$ cat src/rtl/cnn_pkg.sv
// Shared float32 definitions for the CNN datapath stages.
package cnn_pkg;

  localparam int FLOAT_WIDTH    = 32;
  localparam int FLOAT_SIGN_BIT = 31;
  localparam logic [FLOAT_WIDTH-1:0] FLOAT_POS_ZERO = 32'h0000_0000;

  typedef logic [FLOAT_WIDTH-1:0] float_t;

endpackage

$ cat src/rtl/float_max2.sv
// Combinational float32 max: sign-magnitude compare on raw bits, ties return in1.
module float_max2
  import cnn_pkg::*;
(
  input  logic [FLOAT_WIDTH-1:0] in1,
  input  logic [FLOAT_WIDTH-1:0] in2,
  output logic [FLOAT_WIDTH-1:0] out
);

  logic                         sign1;
  logic                         sign2;
  logic [FLOAT_SIGN_BIT-1:0]    mag1;
  logic [FLOAT_SIGN_BIT-1:0]    mag2;
  logic                         in2_wins;

  always_comb begin
    sign1    = in1[FLOAT_SIGN_BIT];
    sign2    = in2[FLOAT_SIGN_BIT];
    mag1     = in1[FLOAT_SIGN_BIT-1:0];
    mag2     = in2[FLOAT_SIGN_BIT-1:0];
    in2_wins = 1'b0;
    // +0 and -0 are equal, so the zero-magnitude case must bypass the sign test
    if ((mag1 == '0) && (mag2 == '0)) begin
      in2_wins = 1'b0;
    end else if (sign1 != sign2) begin
      in2_wins = sign1;
    end else if (!sign1) begin
      in2_wins = (mag2 > mag1);
    end else begin
      in2_wins = (mag2 < mag1);
    end
    out = in2_wins ? in2 : in1;
  end

endmodule

$ cat src/rtl/pool_max_stage.sv
// 2x2 stride-2 max pooling over a row-major float32 stream, emitting OFM writes.
// Optional POOL_RELU_EN: clamp negative pooled results to +0 at the output register.
module pool_max_stage
  import cnn_pkg::*;
#(
  parameter int DATA_WIDTH       = 32,
  parameter int IFM_SIZE         = 28,
  parameter int OFM_SIZE         = IFM_SIZE / 2,
  parameter int ADDRESS_SIZE_OFM = $clog2(OFM_SIZE * OFM_SIZE)
) (
  input  logic                        clk,
  input  logic                        reset,
  input  logic                        pool_clear,
  input  logic [DATA_WIDTH-1:0]       data_in,
  input  logic                        data_in_valid,
  output logic [DATA_WIDTH-1:0]       data_out,
  output logic                        data_out_valid,
  output logic [ADDRESS_SIZE_OFM-1:0] ofm_address,
  output logic                        frame_done
);

  localparam int CNT_W = (IFM_SIZE > 2) ? $clog2(IFM_SIZE) : 1;
  localparam int IDX_W = (OFM_SIZE > 1) ? $clog2(OFM_SIZE) : 1;
  localparam logic [CNT_W-1:0]            LAST_IDX  = CNT_W'(IFM_SIZE - 1);
  localparam logic [ADDRESS_SIZE_OFM-1:0] LAST_ADDR = ADDRESS_SIZE_OFM'(OFM_SIZE * OFM_SIZE - 1);

  if ((IFM_SIZE % 2) != 0) begin : g_odd_ifm
    $error("pool_max_stage: IFM_SIZE must be even");
  end
  if (DATA_WIDTH != FLOAT_WIDTH) begin : g_bad_width
    $error("pool_max_stage: DATA_WIDTH must equal FLOAT_WIDTH");
  end

  logic [CNT_W-1:0]            col_q, col_d;
  logic [CNT_W-1:0]            row_q, row_d;
  float_t                      pair_q, pair_d;
  logic [ADDRESS_SIZE_OFM-1:0] addr_cnt_q, addr_cnt_d;
  float_t                      dout_q, dout_d;
  logic                        dval_q, dval_d;
  logic [ADDRESS_SIZE_OFM-1:0] oaddr_q, oaddr_d;
  logic                        fdone_q, fdone_d;

  float_t                      line_buf [OFM_SIZE];
  logic [IDX_W-1:0]            lb_idx;
  logic                        lb_we;
  float_t                      pair_max;
  float_t                      win_max;

  assign lb_idx = IDX_W'(col_q >> 1);

  float_max2 u_pair_max (
    .in1 (pair_q),
    .in2 (data_in),
    .out (pair_max)
  );

  float_max2 u_win_max (
    .in1 (line_buf[lb_idx]),
    .in2 (pair_max),
    .out (win_max)
  );

  always_comb begin
    col_d      = col_q;
    row_d      = row_q;
    pair_d     = pair_q;
    addr_cnt_d = addr_cnt_q;
    dout_d     = dout_q;
    oaddr_d    = oaddr_q;
    dval_d     = 1'b0;
    fdone_d    = 1'b0;
    lb_we      = 1'b0;
    if (pool_clear) begin
      col_d      = '0;
      row_d      = '0;
      pair_d     = FLOAT_POS_ZERO;
      addr_cnt_d = '0;
    end else if (data_in_valid) begin
      if (col_q == LAST_IDX) begin
        col_d = '0;
        row_d = (row_q == LAST_IDX) ? '0 : row_q + CNT_W'(1);
      end else begin
        col_d = col_q + CNT_W'(1);
      end
      if (!col_q[0]) begin
        pair_d = data_in;
      end else if (!row_q[0]) begin
        lb_we = 1'b1;
      end else begin
`ifdef POOL_RELU_EN
        dout_d = win_max[FLOAT_SIGN_BIT] ? FLOAT_POS_ZERO : win_max;
`else
        dout_d = win_max;
`endif
        dval_d     = 1'b1;
        oaddr_d    = addr_cnt_q;
        fdone_d    = (addr_cnt_q == LAST_ADDR);
        addr_cnt_d = (addr_cnt_q == LAST_ADDR) ? '0 : addr_cnt_q + ADDRESS_SIZE_OFM'(1);
      end
    end
  end

  always_ff @(posedge clk or posedge reset) begin
    if (reset) begin
      col_q      <= '0;
      row_q      <= '0;
      pair_q     <= FLOAT_POS_ZERO;
      addr_cnt_q <= '0;
      dout_q     <= '0;
      dval_q     <= 1'b0;
      oaddr_q    <= '0;
      fdone_q    <= 1'b0;
    end else begin
      col_q      <= col_d;
      row_q      <= row_d;
      pair_q     <= pair_d;
      addr_cnt_q <= addr_cnt_d;
      dout_q     <= dout_d;
      dval_q     <= dval_d;
      oaddr_q    <= oaddr_d;
      fdone_q    <= fdone_d;
    end
  end

  // Line buffer holds even-row pair maxima; contents need no reset.
  always_ff @(posedge clk) begin
    if (lb_we) begin
      line_buf[lb_idx] <= pair_max;
    end
  end

  assign data_out       = dout_q;
  assign data_out_valid = dval_q;
  assign ofm_address    = oaddr_q;
  assign frame_done     = fdone_q;

endmodule

$ cat config.mk
export PLATFORM = ihp-sg13g2
export DESIGN_NAME = pool_max_stage
export DESIGN_NICKNAME = d
export VERILOG_FILES = /design/src/rtl/cnn_pkg.sv /design/src/rtl/float_max2.sv /design/src/rtl/pool_max_stage.sv
export SDC_FILE = /design/constraint.sdc
export NUM_CORES = 1
export LEC_CHECK = 0
export BUFFER_PORTS_ARGS = -buffer_cell sg13g2_buf_2
export CELL_PAD_IN_SITES_DETAIL_PLACEMENT = 1
export CELL_PAD_IN_SITES_GLOBAL_PLACEMENT = 1
export CORE_MARGIN = 20
export CORE_UTILIZATION = 55
export CTS_CLUSTER_DIAMETER = 200
export CTS_CLUSTER_SIZE = 6
export DETAILED_ROUTE_END_ITERATION = 10
export HOLD_SLACK_MARGIN = 0.05
export PLACE_DENSITY_LB_ADDON = 0.12
export SYNTH_ARGS = -nofsm -noshare
export SYNTH_HDL_FRONTEND = slang
export SYNTH_SLANG_ARGS = --single-unit
$ cat constraint.sdc
create_clock -name clk -period 7.5 [get_ports clk]
set_input_delay 1.5 -clock clk [delete_from_list [all_inputs] [get_ports clk]]
set_output_delay 1.5 -clock clk [all_outputs]
set_load 0.05 [all_outputs]
==> results of run 1 <==
==> stage by stage <==
| stage | total power (uW) | worst slack, ps |
|---|---|---|
| 2_1_floorplan | 4740 | 3360 |
| 3_3_place_gp | 4860 | 2210 |
| 3_5_place_dp | 4890 | 2010 |
| 4_1_cts | 8040 | 2360 |
| 5_1_grt | 8230 | 1950 |
| 6_report | 8050 | 2140 |
==> sequential cells by signal, summed over array words and instances, names as in the netlist <==
signal and flops:
ofm_address 8, addr_cnt_q 8, pair_q 32, data_out 32, line_buf 448, col_q 5
frame_done 1, row_q 1, data_out_valid 1
==> power by group through the flow <==
stage | sequential, uW | clock (uW) | combinational [uW]
finish | 4070 | 3160 | 821
global route | 4070 | 3270 | 882
CTS | 4070 | 3170 | 803
detailed placement | 4090 | 0 | 797
global placement | 4090 | 0 | 772
floorplan | 4070 | 0 | 676
==> placed cells by master (no fill, tap or decap), drive strengths merged, types with 20 or more instances in the layout <==
| cell | n |
|---|---|
| inv | 96 |
| nor2b | 45 |
| dfrbpq | 536 |
| mux2 | 66 |
| a21oi | 341 |
| nand2 | 195 |
| nand3b | 23 |
| a221oi | 20 |
| nor4 | 38 |
| nand3 | 73 |
| nor2 | 378 |
| nand2b | 49 |
| nor3 | 36 |
| tiehi | 448 |
| a21o | 23 |
| and2 | 36 |
| mux4 | 124 |
| a22oi | 46 |
| nand4 | 85 |
| buf | 517 |
| o21ai | 201 |
==> area by class of cell <==
cell class | instances | area (um^2) | area share
Inverter | 95 | 523 | 0.00883
Tie cell | 448 | 3250 | 0.0549
Timing Repair Buffer | 404 | 3070 | 0.0519
Sequential cell | 536 | 26300 | 0.444
Clock buffer | 113 | 5130 | 0.0866
Clock inverter | 1 | 10.9 | 0.000184
Multi-Input combinational cell | 1849 | 20900 | 0.354
==> routing by layer <==
layer	vias to the layer above	routed length, um
Metal1	11200	-
Metal2	11200	65800
Metal3	665	50100
Metal4	16	5710
Metal5	-	193
==> cell families after synthesis <==
kind of cell              count (synthesis)  share of synthesized area
AOI/OAI and AO/OA                       631                      0.116
xor gates and xnor gates                 26                    0.00731
buffers and inverters                   474                     0.0852
DFF                                     536                      0.509
muxes                                   190                      0.115
other                                     1                   0.000141
and+or+nand+nor                        1002                      0.167
==> critical path, delay by kind of cell <==
family	cells	cell delay, ps
simple gates	11	1900
compound gates	3	600
buf+inv	8	1440
xor+xnor	1	120
==> worst paths after layout <==
kind | cells after the start | from | endpoint | slack [ps]
worst max-delay path | 23 | data_in[16] | data_out[9]$_DFFE_PP0P_ | 2140
worst min-delay path | 2 | line_buf[7][18]$_DFFE_PP_ | line_buf[7][18]$_DFFE_PP_ | 280
worst max register to register | 22 | col_q[2]$_DFFE_PP0P_ | data_out[9]$_DFFE_PP0P_ | 2830
worst min register to register | 2 | line_buf[7][18]$_DFFE_PP_ | line_buf[7][18]$_DFFE_PP_ | 280
max in group asynchronous | 7 | reset | data_out[8]$_DFFE_PP0P_ | 4740
min in group asynchronous | 2 | reset | pair_q[31]$_DFFE_PP0P_ | 1430
==> impl_metrics.csv, run 1 <==
group,metric,value,unit
outcome,status,"finished with violations",
outcome,violations,"fanout limit",
cells_and_area,antenna_cells,0,
sta,slew_headroom,0.718,
pwr,p_leak,2.09,uW
yosys,synth-seq-cells,536,
sta,finalSetupViolCount,0,
yosys,ys.flop_type,"dfrbpq_1",
clock_network,postCtsSetupRepairBufs,0,
sta,drv_fanout,1,
sta,timing.final.crit_share,0.715,
sta,fin_crit,5360,ps
yosys,synth_cell_types,42,
global_routing,antenna_found_initial,0,
global_routing,busiest_layer,"Metal2",
cells_and_area,nets,3477,
sta,worst_pin_slew,706,ps
route,dr.pass1.iters,5,
cells_and_area,n_fill_cell,5660,
clock_network,cts_tree,"built",
critical_path,crit_slowest_cell,"a221oi_1",
critical_path,path_max_fanout,8,
die,tap_cells,0,
global_routing,overflow,0,
yosys,yosysMostFrequentCell,"dfrbpq_1",
sta,hold_viol,0,
global_routing,grt_use_metal3,0.191,
yosys,ys_warn_count,1,
yosys,yosysTopAreaCellShare,0.509,
die,io-pin-count,78,
cells_and_area,layout-drive-gt1-share,0.0604,
min_path,hold_class,"flip-flop to flip-flop",
critical_path,setup.worst_path.start_class,"input port",
global_routing,grt_pass1_wl,182000,um
yosys,synth_area_leaders,"dfrbpq_1 (51%), mux4_1 (9.2%), a21oi_1 (6.0%)",
placed_design,hpwl,93000,um
cells_and_area,stdcell_count,3446,
pwr,seqPwrFrac,0.505,
clock_network,clock-sinks,536,
critical_path,cp-end-kind,"flip-flop",
sta,slew_violations,0,
critical_path,cpPeakStageDelay,300,ps
die,fp.dieW,346,um
clock_network,clockRootBuffer,"buf_16",
route,drc,0,
yosys,yosysSeqAreaShare,0.509,
critical_path,crit_top_cell,"buf_1",
pwr,p_int,6510,uW
critical_path,required,7710,ps
route,first_iter_violations,1501,
clock_network,clk_pin_slew_worst_paths,20,ps
die,rows,80,
placed_design,portBuffers,77,
sta,fmax,187,MHz
clock_network,h-tree-depth,4,
global_routing,grt_pass1_vias,23500,
cells_and_area,area_growth,14.7,%
route,ant_nets,0,
cells_and_area,final_area,59200,um^2
placed_design,gp_congestion,0.518,
yosys,synth_common_cells,"dfrbpq_1 (536), nor2_1 (377), a21oi_1 (339)",
global_routing,grt_max_degree,17,
clock_network,cts_inserted_buffers,107,
yosys,postSynthCellCount,2860,
clock_network,cts_max_path_buffers,3,
die,die-area,120000,um^2
route,wire_per_inst,35.3,um
yosys,synth_area_leader_cell,"dfrbpq_1",
global_routing,use_metal4,0.00914,
route,wl,122000,um
pwr,p_sw_frac,0.190,
run,maxCapViolations,0,
route,viasPerCell,6.69,
pwr,power.density,136,nW/um^2
pwr,peakVddDrop,0.00282,V
yosys,avgSynthCellArea,18.0,um^2
sta,setup_tns,0,ps
critical_path,path_class,"input port to flip-flop",
placed_design,dp_cells,3332,
global_routing,grt_util_all_layers,0.130,
sta,rsz0062_at_grt,"false",
pwr,pwr-share-clk,0.393,
route,routed-via-count,23000,
sta,holdWs,282,ps
sta,fin_skew,19.1,ps
die,core,92500,um^2
global_routing,gr-usage-metal2,0.334,
clock_network,hold_buffers,0,
pwr,pwr-share-comb,0.102,
critical_path,cp.arrival,5570,ps
pwr,p_switching,1530,uW
critical_path,path_cells,"buf_2 -> xor2_1 -> nor4_1 -> nand4_1 -> nor2_2 -> o21ai_1 -> a221oi_1 -> buf_1 -> buf_1 -> buf_1 -> buf_1 -> nand3b_1 -> and2_1 -> a221oi_1 -> or4_1 -> and4_1 -> nor4_2 -> or4_1 -> buf_1 -> buf_1 -> buf_1 -> nand4_1 -> nand3_1",
placed_design,dpl_cell_area,54000,um^2
clock_network,cts_resized,0,
die,start_util,0.558,
die,die_h,346,um
cells_and_area,utilization,0.640,
yosys,synth_area,51600,um^2
clock_network,clkLatencyLatePin,350,ps
(Power assumes the default switching activity.)
==> run 2: changes to the inputs <==
ABC_AREA = 1   (was not set)
CORE_UTILIZATION = 45   (was 55)
clock period = 4.47 ns   (was 7.5 ns; I/O delays follow)
==> run 2 against run 1 <==
Net effect: the flow still finishes with violations (fanout limit); critical path depth up 3; register-to-register slack worse by 2400 ps; synthesized area fell by 7.9%; final cell count rose by 7.3%; global-route usage fell by 1.1 points; non-clock buffer count up 55; total power rose by 78%; critical path type is now flip-flop to flip-flop; critical endpoint is now data_out[13]$_DFFE_PP0P_.
==> impl_metrics.csv, run 2 <==
group,metric,value,unit
critical_path,setup.worst_path.start_class,"flip-flop",
yosys,yosysMostFrequentCell,"a21oi_1",
die,rows,85,
critical_path,cp.arrival,4230,ps
clock_network,clkLatencyLatePin,370,ps
critical_path,cp_num_buf_inv,8,
global_routing,grt_max_degree,17,
global_routing,grt_pass1_vias,24000,
critical_path,cp-end-kind,"flip-flop",
outcome,status,"finished with violations",
critical_path,crit_top_cell,"nand2_1",
route,viasPerCell,6.24,
outcome,violations,"fanout limit",
critical_path,cpPeakStageDelay,440,ps
cells_and_area,largest_reg_flops,448,
yosys,ys_warn_count,1,
cells_and_area,layout-drive-gt1-share,0.0811,
sta,fin_crit,3990,ps
critical_path,path_class,"flip-flop to flip-flop",
critical_path,required,4710,ps
sta,timing.final.crit_share,0.893,
sta,finalSetupViolCount,0,
cells_and_area,antenna_cells,0,
route,dr.pass1.iters,7,
die,die_h,365,um
yosys,synth_common_cells,"a21oi_1 (560), dfrbpq_1 (536), nor2_1 (517)",
cells_and_area,nets,3728,
die,io-pin-count,78,
yosys,avgSynthCellArea,16.0,um^2
sta,fin_skew,40.0,ps
yosys,yosysTopAreaCellShare,0.553,
sta,slew_violations,0,
placed_design,gp_congestion,0.481,
yosys,postSynthCellCount,2965,
cells_and_area,area_growth,19.2,%
placed_design,hpwl,95000,um
global_routing,grt_util_all_layers,0.119,
sta,drv_fanout,1,
route,routed-via-count,23100,
route,ant_nets,0,
die,fp.dieW,365,um
run,maxCapViolations,0,
clock_network,cts_resized,0,
critical_path,cp_top_family,"buffers and inverters",
die,core,104000,um^2
yosys,yosysSeqAreaShare,0.553,
pwr,power,14300,uW
route,wire_per_inst,33.1,um
global_routing,overflow,0,
sta,slew_headroom,0.671,
yosys,synth_cell_types,34,
clock_network,cts_max_path_buffers,3,
critical_path,crit_cells,26,
yosys,synth_area_leaders,"dfrbpq_1 (55%), a21oi_1 (11%), nor2_1 (7.9%)",
pwr,power.density,252,nW/um^2
placed_design,portBuffers,77,
route,first_iter_violations,1207,
sta,setup_tns,0,ps
global_routing,antenna_found_initial,0,
yosys,synth_area,47500,um^2
min_path,hold_class,"flip-flop to flip-flop",
cells_and_area,layout_commonest_cell,"a21oi_1",
clock_network,clk_pin_slew_worst_paths,20,ps
clock_network,hold_buffers,0,
clock_network,postCtsSetupRepairBufs,0,
die,die-area,133000,um^2
min_path,min_delay_path_depth,2,
cells_and_area,most-common-layout-cells,"a21oi_1 (560), dfrbpq_1 (536), nor2_1 (517), tiehi (448), buf_1 (358)",
cells_and_area,top_register,"line_buf",
yosys,synth_area_leader_cell,"dfrbpq_1",
critical_path,crit_slowest_cell,"nor2_1",
global_routing,grt_pass1_wl,183000,um
critical_path,path_max_fanout,8,
clock_network,clockRootBuffer,"buf_16",
clock_network,cts_tree,"built",
clock_network,clock-sinks,536,
route,wl,122000,um
die,tap_cells,0,
sta,fmax,250,MHz
sta,rsz0062_at_grt,"false",
die,start_util,0.456,
yosys,ys.flop_type,"dfrbpq_1",
clock_network,h-tree-depth,4,
critical_path,r2r_cells,26,
clock_network,cts_inserted_buffers,107,
pwr,p_leak,2.93,uW
route,drc,0,
sta,worst_pin_slew,826,ps
sta,hold_viol,0,
pwr,peakVddDrop,0.00449,V
yosys,synth-seq-cells,536,
-- run 2: metal layers --
metal | routed length (um) | up-vias | track usage
Metal5 | 104 | - | 0
Metal4 | 5360 | 23 | 0.00728
Metal3 | 54200 | 567 | 0.189
Metal2 | 62800 | 11000 | 0.290
Metal1 | - | 11500 | -
-- run 2: kinds of logic (layout without fill, tap and decap cells) --
group,after synthesis,in the layout,synth area share
mux,19,19,0.00725
compound gates,867,867,0.174
buf+inv,430,715,0.0757
xor+xnor,9,9,0.00275
flops,536,536,0.553
other cells,1,448,0.000153
simple gates,1103,1103,0.187
-- run 2: stage by stage --
stage	hold WS, ps	cells	area (um^2)	setup WS, ps	util
after floorplan	268	3412	50800	1050	-
after global placement	284	3583	51500	344	0.494
after detailed placement	288	3583	51500	251	0.494
after CTS	295	3697	56700	443	0.543
after global routing	310	3697	56700	91.5	0.543
final	295	3697	56700	478	0.543
-- run 2: area by class of cell --
type,instances,area (um^2)
Clock buffer,113,5130
Clock inverter,1,10.9
Fill cell,6975,47600
Inverter,142,798
Multi-Input combinational cell,1998,17700
Sequential cell,536,26300
Tie cell,448,3250
Timing Repair Buffer,459,3540
-- run 2: worst reg2reg max path, stage by stage, from the launching register on --
cell	delay, ps
dfrbpq_1	350
inv_2	210
nor2_1	440
buf_4	280
buf_2	150
buf_1	200
buf_1	170
a22oi_1	110
a21oi_1	100
nor4_1	60
buf_1	190
a21oi_1	220
nor2_1	80
nor3_2	70
nand2_1	70
nand2_1	40
nand2_1	70
nand2_1	50
nand2_1	70
nor2_2	80
nand2_2	70
a21oi_1	110
buf_1	210
buf_1	190
nand3_1	130
nand3_1	80
nand2_1	70
-- run 2: path summary, 6_finish.rpt --
kind / end / slack, ps / startpoint
worst min-delay path: data_out[18]$_DFFE_PP0P_ / 290 / data_out[18]$_DFFE_PP0P_
worst max-delay path: data_out[13]$_DFFE_PP0P_ / 480 / col_q[1]$_DFFE_PP0P_
max in group asynchronous: pair_q[17]$_DFFE_PP0P_ / 2730 / reset
worst max register to register: data_out[13]$_DFFE_PP0P_ / 480 / col_q[1]$_DFFE_PP0P_
worst min register to register: data_out[18]$_DFFE_PP0P_ / 290 / data_out[18]$_DFFE_PP0P_
min in group asynchronous: data_out[7]$_DFFE_PP0P_ / 920 / reset
-- run 2: where the power goes --
part	total, uW	internal (uW)	switching, uW
Clock	5320	3660	1650
Sequential	7190	7040	153
Combinational	1770	529	1250
Total	14300	11200	3050
==> run 3: changes to the inputs <==
CELL_PAD_IN_SITES_DETAIL_PLACEMENT = 0   (was 1)
==> run 3 against run 2 <==
Net effect: the run still ends with fanout limit unresolved; global-route usage shrank 0.76 points; combinational power down 2%; clock skew shrank 19 ps; utilization did not move; non-clock buffer count did not move; flip-flop and latch count unchanged; critical path type unchanged; critical endpoint is now data_out[30]$_DFFE_PP0P_; largest cell class unchanged; largest power group unchanged.
==> impl_metrics.csv, run 3 (synthesis results as in run 2) <==
group,metric,value,unit
outcome,status,"finished with violations",
outcome,violations,"fanout limit",
cells_and_area,layout_commonest_cell,"a21oi_1",
clock_network,cts_tree,"built",
critical_path,cp-end-kind,"flip-flop",
global_routing,grt_pass1_vias,22900,
route,viasPerCell,6.22,
global_routing,grt_max_degree,17,
route,first_iter_violations,1323,
placed_design,hpwl,88700,um
sta,slew_violations,0,
route,wire_per_inst,31.0,um
global_routing,grt_util_all_layers,0.112,
die,start_util,0.456,
cells_and_area,most-common-layout-cells,"a21oi_1 (560), dfrbpq_1 (536), nor2_1 (517), tiehi (448), buf_1 (358)",
critical_path,r2r_cells,26,
clock_network,hold_buffers,0,
clock_network,clock-sinks,536,
sta,timing.final.crit_share,0.882,
route,drc,0,
sta,fmax,254,MHz
sta,slew_headroom,0.663,
die,rows,85,
cells_and_area,antenna_cells,0,
clock_network,cts_resized,0,
placed_design,portBuffers,77,
sta,rsz0062_at_grt,"false",
sta,setup_tns,0,ps
sta,hold_viol,0,
pwr,p_leak,3.27,uW
die,die_h,365,um
global_routing,grt_use_metal3,0.185,
cells_and_area,nets,3728,
route,wl,115000,um
cells_and_area,top_register,"line_buf",
clock_network,clockRootBuffer,"buf_16",
pwr,power.density,251,nW/um^2
die,tap_cells,0,
sta,drv_fanout,1,
clock_network,postCtsSetupRepairBufs,0,
clock_network,h-tree-depth,4,
critical_path,required,4690,ps
pwr,power,14200,uW
global_routing,use_metal4,0.00451,
die,core,104000,um^2
sta,finalSetupViolCount,0,
sta,fin_crit,3940,ps
critical_path,path_class,"flip-flop to flip-flop",
sta,worst_pin_slew,845,ps
global_routing,gr-usage-metal2,0.264,
clock_network,cts_max_path_buffers,3,
critical_path,r2r_slack,530,ps
route,dr.pass1.iters,6,
clock_network,clkLatencyLatePin,360,ps
min_path,hold_class,"flip-flop to flip-flop",
critical_path,rr_startpoint,"col_q[1]$_DFFE_PP0P_",
critical_path,cp.arrival,4160,ps
placed_design,gp_congestion,0.481,
critical_path,setup.worst_path.start_class,"flip-flop",
critical_path,regToRegEndpoint,"data_out[30]$_DFFE_PP0P_",
clock_network,clk_pin_slew_worst_paths,20,ps
critical_path,path_max_fanout,8,
global_routing,overflow,0,
clock_network,cts_inserted_buffers,107,
die,io-pin-count,78,
die,die-area,133000,um^2
pwr,peakVddDrop,0.00921,V
global_routing,grt_pass1_wl,171000,um
cells_and_area,layout-drive-gt1-share,0.0811,
sta,fin_skew,21.4,ps
route,routed-via-count,23000,
global_routing,busiest_layer,"Metal2",
run,maxCapViolations,0,
global_routing,antenna_found_initial,0,
route,ant_nets,0,
cells_and_area,area_growth,19.2,%
cells_and_area,largest_reg_flops,448,
die,fp.dieW,365,um
critical_path,startpoint,"col_q[1]$_DFFE_PP0P_",
critical_path,endpoint,"data_out[30]$_DFFE_PP0P_",
run 3: worst min-delay path by stage:
stage                               start                         end  slack, ps  depth (start not counted)
5_1_grt          data_out[27]$_DFFE_PP0P_    data_out[27]$_DFFE_PP0P_        310                          2
3_3_place_gp   ofm_address[0]$_DFFE_PP0P_  ofm_address[0]$_DFFE_PP0P_        280                          2
2_1_floorplan      pair_q[31]$_DFFE_PP0P_      pair_q[31]$_DFFE_PP0P_        270                          2
4_1_cts           data_out[8]$_DFFE_PP0P_     data_out[8]$_DFFE_PP0P_        290                          2
6_report         data_out[18]$_DFFE_PP0P_    data_out[18]$_DFFE_PP0P_        290                          2
3_5_place_dp     data_out[18]$_DFFE_PP0P_    data_out[18]$_DFFE_PP0P_        290                          2
run 3: routing by layer:
metal / share of wire / wire (um) / up-vias
Metal1: - / - / 11500
Metal2: 0.49 / 56600 / 10900
Metal4: 0.046 / 5280 / 9
Metal3: 0.46 / 52600 / 607
Metal5: 0.00092 / 105 / -
run 3: power breakdown:
group | switching, uW | internal, uW
Combinational | 1200 | 528
Sequential | 149 | 7040
Clock | 1640 | 3660
run 3: stage by stage:
stage | hold WS, ps | std cells | setup slack (ps) | utilization | area [um^2]
after floorplan | 268 | 3412 | 1050 | - | 50800
after global placement | 284 | 3583 | 344 | 0.494 | 51500
after detailed placement | 286 | 3583 | 289 | 0.494 | 51500
after CTS | 295 | 3697 | 527 | 0.543 | 56700
after global routing | 307 | 3697 | 92.0 | 0.543 | 56700
final | 292 | 3697 | 527 | 0.543 | 56700
run 3: critical path, cell delays in order, from the launching register on:
cell and delay (ps):
dfrbpq_1 360, inv_2 200, nor2_1 490, buf_4 290, buf_2 150, buf_1 180, buf_1 160, a22oi_1 100
a21oi_1 100, nor4_1 60, buf_1 180, a21oi_1 220, nor2_1 80, nor3_2 70, nand2_1 60, nand2_1 40
nand2_1 50, nand2_1 40, nand2_1 60, nor2_2 80, nand2_2 70, a21oi_1 130, buf_1 200, buf_1 190
nand3_1 100, nand3_1 70, nand2_1 60
run 3: final cells by class:
class / instances / area, um^2
fillers: 5862 / 47600
flip-flops and latches: 536 / 26300
multi-input cells: 1998 / 17700
clock buffers: 113 / 5130
repair buffers: 459 / 3540
tie cells: 448 / 3250
inverters: 142 / 798
clock inverters: 1 / 10.9
